File: config.mk
export PLATFORM = asap7
export DESIGN_NAME = mem_access_stage
export DESIGN_NICKNAME = d
export VERILOG_FILES = /design/src/rtl/mem_access_stage.sv
export SDC_FILE = /design/constraint.sdc
export NUM_CORES = 1
export LEC_CHECK = 0
export BUFFER_PORTS_ARGS = -buffer_cell BUFx2_ASAP7_75t_R
export CAP_MARGIN = 0
export CORE_UTILIZATION = 30
export CORNER = TC
export CTS_BUF_LIST = BUFx16f_ASAP7_75t_R
export CTS_CLUSTER_DIAMETER = 20
export CTS_CLUSTER_SIZE = 30
export DETAILED_ROUTE_END_ITERATION = 8
export MAX_ROUTING_LAYER = M5
export PLACE_DENSITY = 0.61
export SKIP_LAST_GASP = 1
export SYNTH_ARGS = -nofsm -noshare
export SYNTH_HDL_FRONTEND = slang
export SYNTH_SLANG_ARGS = --single-unit
File: constraint.sdc
# times in ps, capacitances in fF
create_clock -name clk_MEM -period 770 [get_ports clk_MEM]
set_clock_uncertainty 15 [all_clocks]
set_input_delay 115.5 -clock clk_MEM [delete_from_list [all_inputs] [get_ports clk_MEM]]
set_output_delay 115.5 -clock clk_MEM [all_outputs]
set_load 2 [all_outputs]
File: src/rtl/mem_access_stage.sv
// MEM stage of the 5-stage MIPS pipeline: PC redirect resolution, data-memory
// access over a req/ack handshake with timeout, and the registered MEM/WB fields.
module mem_access_stage #(
    parameter int ADDR_W  = 8,
    parameter int TIMEOUT = 16
) (
    input  logic              clk_MEM,
    input  logic              rst_n_MEM,
    input  logic [7:0]        resAdd1_MEM_IN,
    input  logic              zf_MEM_IN,
    input  logic [31:0]       resALU_MEM_IN,
    input  logic [31:0]       concatenador_MEM_IN,
    input  logic [31:0]       regData2_MEM_IN,
    input  logic [4:0]        mux2Output_MEM_IN,
    input  logic [1:0]        WB_MEM_IN,
    input  logic              branch_MEM_IN,
    input  logic              MemRead_MEM_IN,
    input  logic              MemWrite_MEM_IN,
    input  logic              jump_MEM_IN,
    output logic              dmem_req,
    output logic              dmem_we,
    output logic [ADDR_W-1:0] dmem_addr,
    output logic [31:0]       dmem_wdata,
    input  logic              dmem_ack,
    input  logic [31:0]       dmem_rdata,
    output logic              stall_MEM,
    output logic [1:0]        pcSrc_MEM,
    output logic [31:0]       pcTarget_MEM,
    output logic [1:0]        WB_MEM,
    output logic [31:0]       readData_MEM,
    output logic [31:0]       resALU_MEM,
    output logic [4:0]        mux2Output_MEM,
    output logic              err_MEM
);

    localparam int CNT_W = $clog2(TIMEOUT);

    typedef enum logic {S_IDLE, S_WAIT} state_t;

    state_t             r_state, w_next;
    logic [CNT_W-1:0]   r_cnt;
    logic               r_req, r_we;
    logic [ADDR_W-1:0]  r_addr;
    logic [31:0]        r_wdata;
    logic               r_err;
    logic [1:0]         r_wb;
    logic [31:0]        r_rdata, r_res;
    logic [4:0]         r_rd;

    logic               w_acc, w_aligned;
    logic               w_start, w_done, w_abort, w_misal;
    logic [1:0]         w_wb;
    logic [31:0]        w_rdata, w_res;
    logic [4:0]         w_rd;

    assign w_acc     = MemRead_MEM_IN | MemWrite_MEM_IN;
    assign w_aligned = (resALU_MEM_IN[1:0] == 2'b00);

    always_comb begin
        w_next       = r_state;
        stall_MEM    = 1'b0;
        pcSrc_MEM    = 2'b00;
        pcTarget_MEM = '0;
        w_start      = 1'b0;
        w_done       = 1'b0;
        w_abort      = 1'b0;
        w_misal      = 1'b0;
        w_wb         = 2'b00;
        w_res        = '0;
        w_rd         = '0;
        w_rdata      = '0;
        case (r_state)
            S_IDLE: begin
                if (jump_MEM_IN) begin
                    pcSrc_MEM    = 2'b10;
                    pcTarget_MEM = concatenador_MEM_IN;
                end else if (branch_MEM_IN && zf_MEM_IN) begin
                    pcSrc_MEM    = 2'b01;
                    pcTarget_MEM = {24'b0, resAdd1_MEM_IN};
                end
                if (w_acc && w_aligned) begin
                    w_start   = 1'b1;
                    stall_MEM = 1'b1;
                    w_next    = S_WAIT;
                end else if (w_acc) begin
                    // misaligned: pass the instruction through but suppress write-back
                    w_misal = 1'b1;
                    w_res   = resALU_MEM_IN;
                    w_rd    = mux2Output_MEM_IN;
                end else begin
                    w_wb  = WB_MEM_IN;
                    w_res = resALU_MEM_IN;
                    w_rd  = mux2Output_MEM_IN;
                end
            end
            S_WAIT: begin
                // ack wins over a coincident timeout
                if (dmem_ack) begin
                    w_next  = S_IDLE;
                    w_done  = 1'b1;
                    w_wb    = WB_MEM_IN;
                    w_res   = resALU_MEM_IN;
                    w_rd    = mux2Output_MEM_IN;
                    w_rdata = r_we ? 32'h0 : dmem_rdata;
                end else if (r_cnt == CNT_W'(TIMEOUT - 1)) begin
                    w_next  = S_IDLE;
                    w_abort = 1'b1;
                    w_res   = resALU_MEM_IN;
                    w_rd    = mux2Output_MEM_IN;
                end else begin
                    stall_MEM = 1'b1;
                end
            end
            default: w_next = S_IDLE;
        endcase
    end

    always_ff @(posedge clk_MEM or negedge rst_n_MEM) begin
        if (!rst_n_MEM) begin
            r_state <= S_IDLE;
            r_cnt   <= '0;
        end else begin
            r_state <= w_next;
            if (w_start)
                r_cnt <= '0;
            else if (r_state == S_WAIT)
                r_cnt <= r_cnt + 1'b1;
        end
    end

    // Request fields stay frozen for the whole WAIT period
    always_ff @(posedge clk_MEM or negedge rst_n_MEM) begin
        if (!rst_n_MEM) begin
            r_req   <= 1'b0;
            r_we    <= 1'b0;
            r_addr  <= '0;
            r_wdata <= '0;
        end else if (w_start) begin
            r_req   <= 1'b1;
            r_we    <= MemWrite_MEM_IN;
            r_addr  <= resALU_MEM_IN[ADDR_W+1:2];
            r_wdata <= regData2_MEM_IN;
        end else if (w_done || w_abort) begin
            r_req   <= 1'b0;
        end
    end

    always_ff @(posedge clk_MEM or negedge rst_n_MEM) begin
        if (!rst_n_MEM)
            r_err <= 1'b0;
        else if ((w_start && MemRead_MEM_IN && MemWrite_MEM_IN) || w_misal || w_abort)
            r_err <= 1'b1;
    end

    always_ff @(posedge clk_MEM or negedge rst_n_MEM) begin
        if (!rst_n_MEM) begin
            r_wb    <= 2'b00;
            r_rdata <= '0;
            r_res   <= '0;
            r_rd    <= '0;
        end else begin
            r_wb    <= w_wb;
            r_rdata <= w_rdata;
            r_res   <= w_res;
            r_rd    <= w_rd;
        end
    end

    assign dmem_req       = r_req;
    assign dmem_we        = r_we;
    assign dmem_addr      = r_addr;
    assign dmem_wdata     = r_wdata;
    assign err_MEM        = r_err;
    assign WB_MEM         = r_wb;
    assign readData_MEM   = r_rdata;
    assign resALU_MEM     = r_res;
    assign mux2Output_MEM = r_rd;

endmodule

==> qor.yml, run 1 <==
die:
  die-area_um2: 313
  fp.coreArea_um2: 241
  num_rows: 57
  die_w_um: 17.7
  die_y_um: 17.7
  start_util: 0.307
  ioPinCount: 300
routing:
  drtIter0Drc: 122
  drc: 0
  wl_m2_um: 742
  drt_wl_total_um: 2040
  wl_per_cell_um: 1.99
  dr_wl_m3_um: 906
  drtAntennaViolNets: 0
  via_count: 5944
  routed_via_density: 5.81
  dr_wl_m4_um: 296
  dr.pass1.iters: 5
cells_and_area:
  drive_gt1_frac: 0.432
  fin_util: 0.451
  synthToLayoutAreaGrowth_pct: 46.9
  multi_input_area_um2: 20.4
  nNetsFinal: 1047
  regArea_um2: 45.1
  antennaDiodeCount: 0
  fill_cells: 1285
global_route:
  grt_use_total: 0.102
  grt.m4_usage: 0.0501
  grt_max_degree: 120
  grt_pass1_wl_um: 3110
  use_m3: 0.143
  busiest_layer: "M2"
  use_m2: 0.171
  grt_pass1_vias: 5867
  overflow: 0
synth:
  synth_flop_cell: "DFFASRHQNx1"
  synth_cell_types: 26
  ys_warn_count: 1
  synthArstFlopShare: 1.00
  syn_area_um2: 73.9
  synth_top_cells_by_area: "DFFASRHQNx1 (61%), INVx1 (7.0%), AND3x1 (6.0%), AND4x1 (5.7%), AO21x1 (5.0%)"
  synth_area_per_cell_um2: 0.150
  synthTopCellsByCount: "DFFASRHQNx1 (119), INVx1 (119), AND3x1 (51)"
  synth_seq_cells: 119
  synth_top_cell_area_share: 0.610
  ys_seq_area_frac: 0.610
  yosysTopAreaCell: "DFFASRHQNx1"
  synthCells: 493
worst_setup_path:
  reg2reg_depth: 4
  endpoint_kind: "output port"
  cp.required_ps: 640
  r2r-start: "r_state"
  crit_slowest_cell: "DFFASRHQNx1"
  r2r_end: "resALU_MEM[16]"
  critPathLaunchType: "register"
  worstSetupPathType: "reg -> out"
  r2r_slack_ps: 301
  path_cells: "BUFx6f, AO32x1, BUFx2"
  crit_fanout: 56
  crit_arrival_ps: 370
  cp_slowest_stage_delay_ps: 150
placed_design:
  place.gp.congestion: 0.687
  portBuffers: 299
  dpl.hpwl_um: 1510
sta:
  rsz0062_at_grt: "false"
  slew-limit-headroom: 0.194
  timing.hold.ws_ps: 41.8
  finalCritPeriodShare: 0.650
  max_clock_freq_mhz: 2000
  drv_slew: 0
  setup_violations: 0
  tightest_slew_ps: 258
  timing.final.crit_period_ps: 501
  tns_ps: 0
  finalHoldViolCount: 0
power:
  power.density_nw_per_um2: 5110
  p_switching_mw: 0.172
  power_mw: 0.555
  p_leak_nw: 76.3
  swShare: 0.311
  clkPwrFrac: 0.460
  peakVddDrop_uv: 2170
  p_comb_frac: 0.220
  p_seq_frac: 0.320
  p_int_mw: 0.382
worst_hold_path:
  hold_class: "reg -> reg"
  hold-path-endpoint: "dmem_req"
  min_from: "dmem_req"
  min_path_cells: 1
cts:
  cts_sinks: 119
  cts_resized: 0
  cts_setup_buffers: 0
  cts.clk_slew.worst_paths_ps: 12
  cts_root_buf: "BUFx16f"
  cts.path.max_buffers: 2
  cts_buffers: 17
  hold_buffers: 0
  clkLatencyLatePin_ps: 63
  cts_htree_levels: 4
  cts_tree: "built"
run:
  cap_violations: 0
status:
  status: "finished, final reports clean"
## state kept, by name, indices dropped and copies added (netlist names)
name,count
dmem_req,1
dmem_we,1
mux2Output_MEM,5
readData_MEM,32
resALU_MEM,32
dmem_wdata,32
err_MEM,1
r_cnt,4
r_state,1
WB_MEM,2
dmem_addr,8
## power groups by stage
| stage | Combinational (mW) | Sequential (mW) | Clock, mW |
|---|---|---|---|
| floorplan | 0.0757 | 0.177 | 0 |
| global placement | 0.122 | 0.180 | 0 |
| detailed placement | 0.123 | 0.180 | 0 |
| CTS | 0.123 | 0.178 | 0.258 |
| global route | 0.129 | 0.179 | 0.265 |
| finish | 0.122 | 0.177 | 0.255 |
## how the worst max path moves through the flow
stage                                  to             from  slack, ps  cells after the start
final                     pcTarget_MEM[7]          r_state        269                      3
after global routing            stall_MEM          r_state        260                      4
after CTS                 pcTarget_MEM[3]          r_state        280                      3
after detailed placement   resALU_MEM[22]  MemWrite_MEM_IN        310                      5
after global placement     resALU_MEM[18]  MemWrite_MEM_IN        314                      5
after floorplan                 stall_MEM   MemRead_MEM_IN        404                      5
## kinds of logic after synthesis
logic type	count (synthesis)	share of synthesized area
other	1	0.000592
AOI/OAI and AO/OA	60	0.0785
and+or+nand+nor	154	0.195
DFF	119	0.610
buffers and inverters	158	0.114
adders and majority gates	1	0.00177
## critical path, delay by kind of cell (launching register included)
| kind | cells | cell delay, ps |
|---|---|---|
| buf+inv | 2 | 83 |
| compound gates | 1 | 44 |
| flops | 1 | 150 |
## cell usage in the layout, fill, tap and decap left out, types with 3 or more instances in the layout
cell	n
BUFx2	298
DFFASRHQNx1	119
AO21x1	42
INVx5	4
AO32x1	8
OA21x2	4
INVx1	119
AND4x1	41
INVx3	3
NAND2x1	3
TIEHIx1	119
INVx2	5
AND3x1	51
AND3x2	10
AND2x2	37
BUFx16f	17
BUFx3	4
NOR2x1	5
OR2x2	3
## per-stage QoR
step / setup slack, ps / std cells / area [µm²]
after floorplan: 404 / 611 / 79.1
after global placement: 314 / 991 / 102
after detailed placement: 310 / 991 / 102
after CTS: 280 / 1023 / 109
after global routing: 260 / 1023 / 109
final: 269 / 1023 / 109
## area by class of cell
| cell class | count | share of cell area |
|---|---|---|
| clock buffers | 17 | 0.0502 |
| clock inverters | 15 | 0.0136 |
| inverters | 120 | 0.0485 |
| multi-input cells | 215 | 0.188 |
| flip-flops and latches | 119 | 0.415 |
| well taps | 114 | 0.0306 |
| tie cells | 119 | 0.0479 |
| repair buffers | 304 | 0.206 |
## routing by layer
layer / share of wire / up-vias
M1: - / 2247
M2: 0.36 / 3106
M3: 0.44 / 476
M4: 0.15 / 115
M5: 0.045 / 0
M6: 0 / 0
M7: 0 / -
No activity file was read; power rests on OpenSTA's default activity.
==> run 2: changes to the inputs <==
PLACE_DENSITY = 0.63   (was 0.61)
clock period = 417 ps   (was 770 ps; I/O delays follow)
==> run 2 against run 1 <==
Effect of this change:
- flip-flop and latch count unchanged
- sequential share of layout area shrank 0.33 points
- first-iteration DRC count shrank 11%
- cell count grew 0.68%
- cell area rose by 0.81%
- clock power grew 91%
- worst hold slack lost 38 ps
- utilization increased by 0.36 points
- critical endpoint is now pcSrc_MEM[1]
- largest cell class unchanged
==> qor.yml, run 2 (synthesis gave the netlist of run 1 again) <==
cts:
  cts_tree: "built"  # unchanged
  cts_sinks: 119  # unchanged
  cts.clk_slew.worst_paths_ps: 12  # about the same
  cts_buffers: 17  # unchanged
  cts_root_buf: "BUFx16f"  # unchanged
  cts.path.max_buffers: 2  # unchanged
  clkLatencyLatePin_ps: 59  # was 63 ps
  cts_htree_levels: 4  # unchanged
die:
  die-area_um2: 313  # unchanged
  die_y_um: 17.7  # unchanged
  ioPinCount: 300  # unchanged
  die_w_um: 17.7  # unchanged
  num_rows: 57  # unchanged
  fp.coreArea_um2: 241  # unchanged
  start_util: 0.307  # unchanged
cells_and_area:
  synthToLayoutAreaGrowth_pct: 48.0  # was 46.9%
  regArea_um2: 45.1  # unchanged
  nNetsFinal: 1054  # was 1,047
  fill_cells: 1304  # was 1,285
  final_area_um2: 109  # about the same
  drive_gt1_frac: 0.437  # was 0.432
  layout_commonest_cell: "BUFx2"  # unchanged
  antennaDiodeCount: 0  # unchanged
  fin_util: 0.454  # was 0.451
  final_cell_mix: "BUFx2 (299), DFFASRHQNx1 (119), TIEHIx1 (119), INVx1 (119), AND3x1 (51)"  # was BUFx2 (298), DFFASRHQNx1 (119), TIEHIx1 (119), INVx1 (119), AND3x1 (51)
  multi_input_area_um2: 20.4  # unchanged
sta:
  finalHoldViolCount: 0  # unchanged
  slew-limit-headroom: 0.520  # was 0.194
  timing.final.crit_period_ps: 367
  tns_ps: 0  # unchanged
  rsz0062_at_grt: "false"  # unchanged
  tightest_slew_ps: 154  # was 258 ps
  finalCritPeriodShare: 0.879
  setup_violations: 0  # unchanged
  drv_slew: 0  # unchanged
  max_clock_freq_mhz: 2730
worst_setup_path:
  endpoint_kind: "output port"  # unchanged
  crit_fanout: 67  # was 56
  r2r_end: "resALU_MEM[20]"  # was resALU_MEM[16]
  crit_arrival_ps: 289  # was 370 ps
  worstSetupPathType: "reg -> out"  # unchanged
  reg2reg_depth: 4  # unchanged
  cp.required_ps: 339  # was 640 ps
  startpoint: "r_state"  # unchanged
  critPathLaunchType: "register"  # unchanged
  r2r_slack_ps: 119  # was 301 ps
  crit_path_end: "pcSrc_MEM[1]"  # was pcTarget_MEM[7]
  r2r-start: "r_cnt[0]"  # was r_state
run:
  cap_violations: 0  # unchanged
global_route:
  overflow: 0  # unchanged
  grt_max_degree: 68  # was 120
  grt_pass1_wl_um: 3100  # was 3110 µm
  grt_use_total: 0.102  # about the same
  grt_pass1_vias: 5905  # was 5,867
routing:
  routed_via_density: 5.81  # about the same
  wl_per_cell_um: 1.99  # about the same
  drtAntennaViolNets: 0  # unchanged
  drc: 0  # unchanged
  drt_wl_total_um: 2050  # was 2040 µm
  dr.pass1.iters: 3  # was 5
  via_count: 5986  # was 5,944
  drtIter0Drc: 108  # was 122
placed_design:
  placed_area_um2: 102  # about the same
  portBuffers: 299  # unchanged
  dpl.hpwl_um: 1540  # was 1510 µm
  place.gp.congestion: 0.688  # was 0.687
power:
  p_switching_mw: 0.330  # was 0.172 mW
  p_seq_frac: 0.313  # was 0.320
  p_leak_nw: 77.7  # was 76.3 nW
  p_comb_frac: 0.220  # about the same
  peakVddDrop_uv: 4530  # was 2170 µV
  swShare: 0.317  # was 0.311
  p_int_mw: 0.711  # was 0.382 mW
  power.density_nw_per_um2: 9510  # was 5110 nW/µm²
  clkPwrFrac: 0.468  # was 0.460
worst_hold_path:
  hold_class: "in -> reg"  # was reg -> reg
status:
  status: "finished, final reports clean"  # unchanged
run 2: worst max-delay path: stages, from the launching register on:
cell         delay, ps
DFFASRHQNx1         91
BUFx6f              46
AND2x2              44
BUFx2               22
run 2: power groups by stage:
stage	clock, mW	sequential, mW	combinational [mW]
6_report	0.487	0.325	0.229
5_1_grt	0.505	0.327	0.242
4_1_cts	0.494	0.326	0.232
3_5_place_dp	0	0.330	0.231
3_3_place_gp	0	0.329	0.230
2_1_floorplan	0	0.326	0.140
run 2: through the flow:
stage          hold WS [ps]  total power [mW]  worst slack [ps]  instances
2_1_floorplan          26.4             0.466               133        611
3_3_place_gp           42.6             0.559               129        997
3_5_place_dp           43.2             0.561               124        997
4_1_cts               0.633              1.05              57.9       1030
5_1_grt               0.563              1.07              46.5       1030
6_report               3.37              1.04              50.5       1030
run 2: cell type report:
type	instances	share of cell area
Sequential cell	119	0.412
Clock inverter	15	0.0155
Inverter	120	0.0481
Clock buffer	17	0.0498
Tie cell	119	0.0476
Timing Repair Buffer	311	0.210
Tap cell	114	0.0304
Multi-Input combinational cell	215	0.186
run 2: metal layers:
metal / GRT usage / routed length [µm] / up-vias
M1: - / - / 2261
M2: 0.177 / 795 / 3144
M3: 0.137 / 874 / 467
M4: 0.0469 / 282 / 114
M5: 0.0289 / 98 / 0
M6: - / 0 / 0
M7: - / 0 / -
run 2: worst min path at each step:
stage	end	from	slack [ps]	cells past startpoint
2_1_floorplan	WB_MEM[0]	rst_n_MEM	26	0
3_3_place_gp	dmem_req	dmem_req	43	1
3_5_place_dp	dmem_req	dmem_req	43	1
4_1_cts	resALU_MEM[26]	resALU_MEM_IN[26]	0.6	2
5_1_grt	resALU_MEM[25]	resALU_MEM_IN[25]	0.6	2
6_report	resALU_MEM[25]	resALU_MEM_IN[25]	3	2
run 2: what timing repair did:
item                                   CTS  global route
endpoints found under the hold margin    1             0
hold buffers                             1             0
gates resized for setup                  0             0
setup buffers                            0             0
==> run 3: changes to the inputs <==
REMOVE_ABC_BUFFERS = 1   (was not set)
==> run 3 against run 2 <==
Effect of this change:
- clock power is 3% lower
- wire length down 0.68%
- die area unchanged
- sequential power hardly changed
- critical path type unchanged
- largest power group unchanged
- highest routed layer unchanged
==> qor.yml, run 3 (synthesis gave the netlist of run 1 again) <==
sta:
  timing.final.crit_period_ps: 368  # was 367 ps
  tightest_slew_ps: 194  # was 154 ps
  setup_violations: 0  # unchanged
  rsz0062_at_grt: "false"  # unchanged
  finalHoldViolCount: 0  # unchanged
  finalCritPeriodShare: 0.882  # was 0.879
  max_clock_freq_mhz: 2720  # was 2730 MHz
  drv_slew: 0  # unchanged
  slew-limit-headroom: 0.395  # was 0.520
cts:
  cts_buffers: 17  # unchanged
  cts_htree_levels: 4  # unchanged
  cts.clk_slew.worst_paths_ps: 11  # was 12 ps
  clkLatencyLatePin_ps: 59  # about the same
  cts_setup_buffers: 0  # unchanged
  cts_sinks: 119  # unchanged
  cts_tree: "built"  # unchanged
  cts_root_buf: "BUFx16f"  # unchanged
  cts.path.max_buffers: 2  # unchanged
  cts_resized: 0  # unchanged
  hold_buffers: 0  # was 1
placed_design:
  dpl.hpwl_um: 1560  # was 1540 µm
  placed_area_um2: 102  # unchanged
  portBuffers: 299  # unchanged
  place.gp.congestion: 0.668  # was 0.688
global_route:
  overflow: 0  # unchanged
  grt_pass1_wl_um: 3100  # unchanged
  grt_pass1_vias: 5727  # was 5,905
  grt_max_degree: 61  # was 68
  grt_use_total: 0.102  # about the same
die:
  die_w_um: 17.7  # unchanged
  ioPinCount: 300  # unchanged
  die-area_um2: 313  # unchanged
  num_rows: 57  # unchanged
  fp.coreArea_um2: 241  # unchanged
  die_y_um: 17.7  # unchanged
  start_util: 0.307  # unchanged
power:
  p_int_mw: 0.707  # was 0.711 mW
  clkPwrFrac: 0.460  # was 0.468
  peakVddDrop_uv: 4270  # was 4530 µV
  p_switching_mw: 0.318  # was 0.330 mW
  power.density_nw_per_um2: 9390  # was 9510 nW/µm²
  power_mw: 1.03  # was 1.04 mW
  p_comb_frac: 0.222  # was 0.220
  swShare: 0.310  # was 0.317
  p_seq_frac: 0.318  # was 0.313
  p_leak_nw: 77.3  # was 77.7 nW
cells_and_area:
  antennaDiodeCount: 0  # unchanged
  nNetsFinal: 1053  # was 1,054
  final_area_um2: 109  # about the same
  fill_cells: 1268  # was 1,304
  drive_gt1_frac: 0.436  # was 0.437
  regArea_um2: 45.1  # unchanged
  synthToLayoutAreaGrowth_pct: 47.7  # was 48.0%
  final_cell_mix: "BUFx2 (298), DFFASRHQNx1 (119), TIEHIx1 (119), INVx1 (119), AND3x1 (51)"  # was BUFx2 (299), DFFASRHQNx1 (119), TIEHIx1 (119), INVx1 (119), AND3x1 (51)
  layout_commonest_cell: "BUFx2"  # unchanged
  fin_util: 0.453  # was 0.454
  multi_input_area_um2: 20.4  # unchanged
worst_setup_path:
  cp_top_family: "flip-flops"  # unchanged
  path_cells: "AND4x1, AO32x1, BUFx2"  # was BUFx6f, AND2x2, BUFx2
  cp.required_ps: 339  # about the same
  cp_slowest_stage_delay_ps: 93  # was 91 ps
  crit_arrival_ps: 290  # was 289 ps
  endpoint_kind: "output port"  # unchanged
  critPathLaunchType: "register"  # unchanged
  crit_slowest_cell: "DFFASRHQNx1"  # unchanged
  crit_fanout: 9  # was 67
  startpoint: "r_state"  # unchanged
  crit_buf_inv: 1  # was 2
  worstSetupPathType: "reg -> out"  # unchanged
  r2r-start: "r_state"  # was r_cnt[0]
run:
  cap_violations: 0  # unchanged
routing:
  drtAntennaViolNets: 0  # unchanged
  dr.pass1.iters: 4  # was 3
  wl_m2_um: 815  # was 795 µm
  via_count: 6004  # was 5,986
  wl_per_cell_um: 1.98  # was 1.99 µm
  drt_wl_total_um: 2040  # was 2050 µm
  drc: 0  # unchanged
  dr_wl_m4_um: 293  # was 282 µm
  routed_via_density: 5.83  # was 5.81
  drtIter0Drc: 126  # was 108
  dr_wl_m3_um: 826  # was 874 µm
status:
  status: "finished, final reports clean"  # unchanged
worst_hold_path:
  hold_class: "in -> reg"  # unchanged
  min_from: "resALU_MEM_IN[13]"  # was resALU_MEM_IN[25]
[run 3: cell types whose count changed in the layout (fill, tap and decap cells not counted), sizes merged]
cell  change
BUF       -1
[run 3: cell type report]
type / instances / area share
flip-flops and latches: 119 / 0.413
repair buffers: 310 / 0.210
multi-input cells: 215 / 0.187
clock buffers: 17 / 0.0499
inverters: 120 / 0.0482
tie cells: 119 / 0.0477
well taps: 114 / 0.0304
clock inverters: 15 / 0.0136
[run 3: worst paths after layout]
path / end / slack [ps] / cells past startpoint
min reg2reg: dmem_req / 42 / 1
max reg2reg: readData_MEM[25] / 92 / 5
min: resALU_MEM[13] / 3 / 2
max: pcTarget_MEM[7] / 49 / 3
max in group asynchronous: readData_MEM[4] / 273 / 2
min in group asynchronous: mux2Output_MEM[0] / 6 / 1
[run 3: power by group through the flow]
| stage | Sequential [mW] | Combinational [mW] | Clock [mW] |
|---|---|---|---|
| 2_1_floorplan | 0.333 | 0.123 | 0 |
| 3_5_place_dp | 0.330 | 0.230 | 0 |
| 3_3_place_gp | 0.330 | 0.229 | 0 |
| 6_report | 0.326 | 0.227 | 0.472 |
| 5_1_grt | 0.328 | 0.241 | 0.489 |
| 4_1_cts | 0.326 | 0.230 | 0.479 |
[run 3: per-layer routing]
layer / vias up / share of wire / GRT usage
M4: 100 / 0.14 / 0.0472
M6: 0 / 0 / -
M2: 3152 / 0.40 / 0.188
M7: - / 0 / -
M5: 0 / 0.049 / 0.0287
M1: 2259 / - / -
M3: 493 / 0.41 / 0.128
[run 3: stage by stage]
stage | hold WS [ps] | setup TNS (ps) | cells | worst slack (ps)
after global routing | 2.11 | 0 | 1029 | 42.5
after global placement | 43.1 | 0 | 997 | 102
after floorplan | 26.4 | -13105 | 573 | -174
after CTS | 1.88 | 0 | 1029 | 48.3
after detailed placement | 42.8 | 0 | 997 | 97.5
final | 3.45 | 0 | 1029 | 49.3
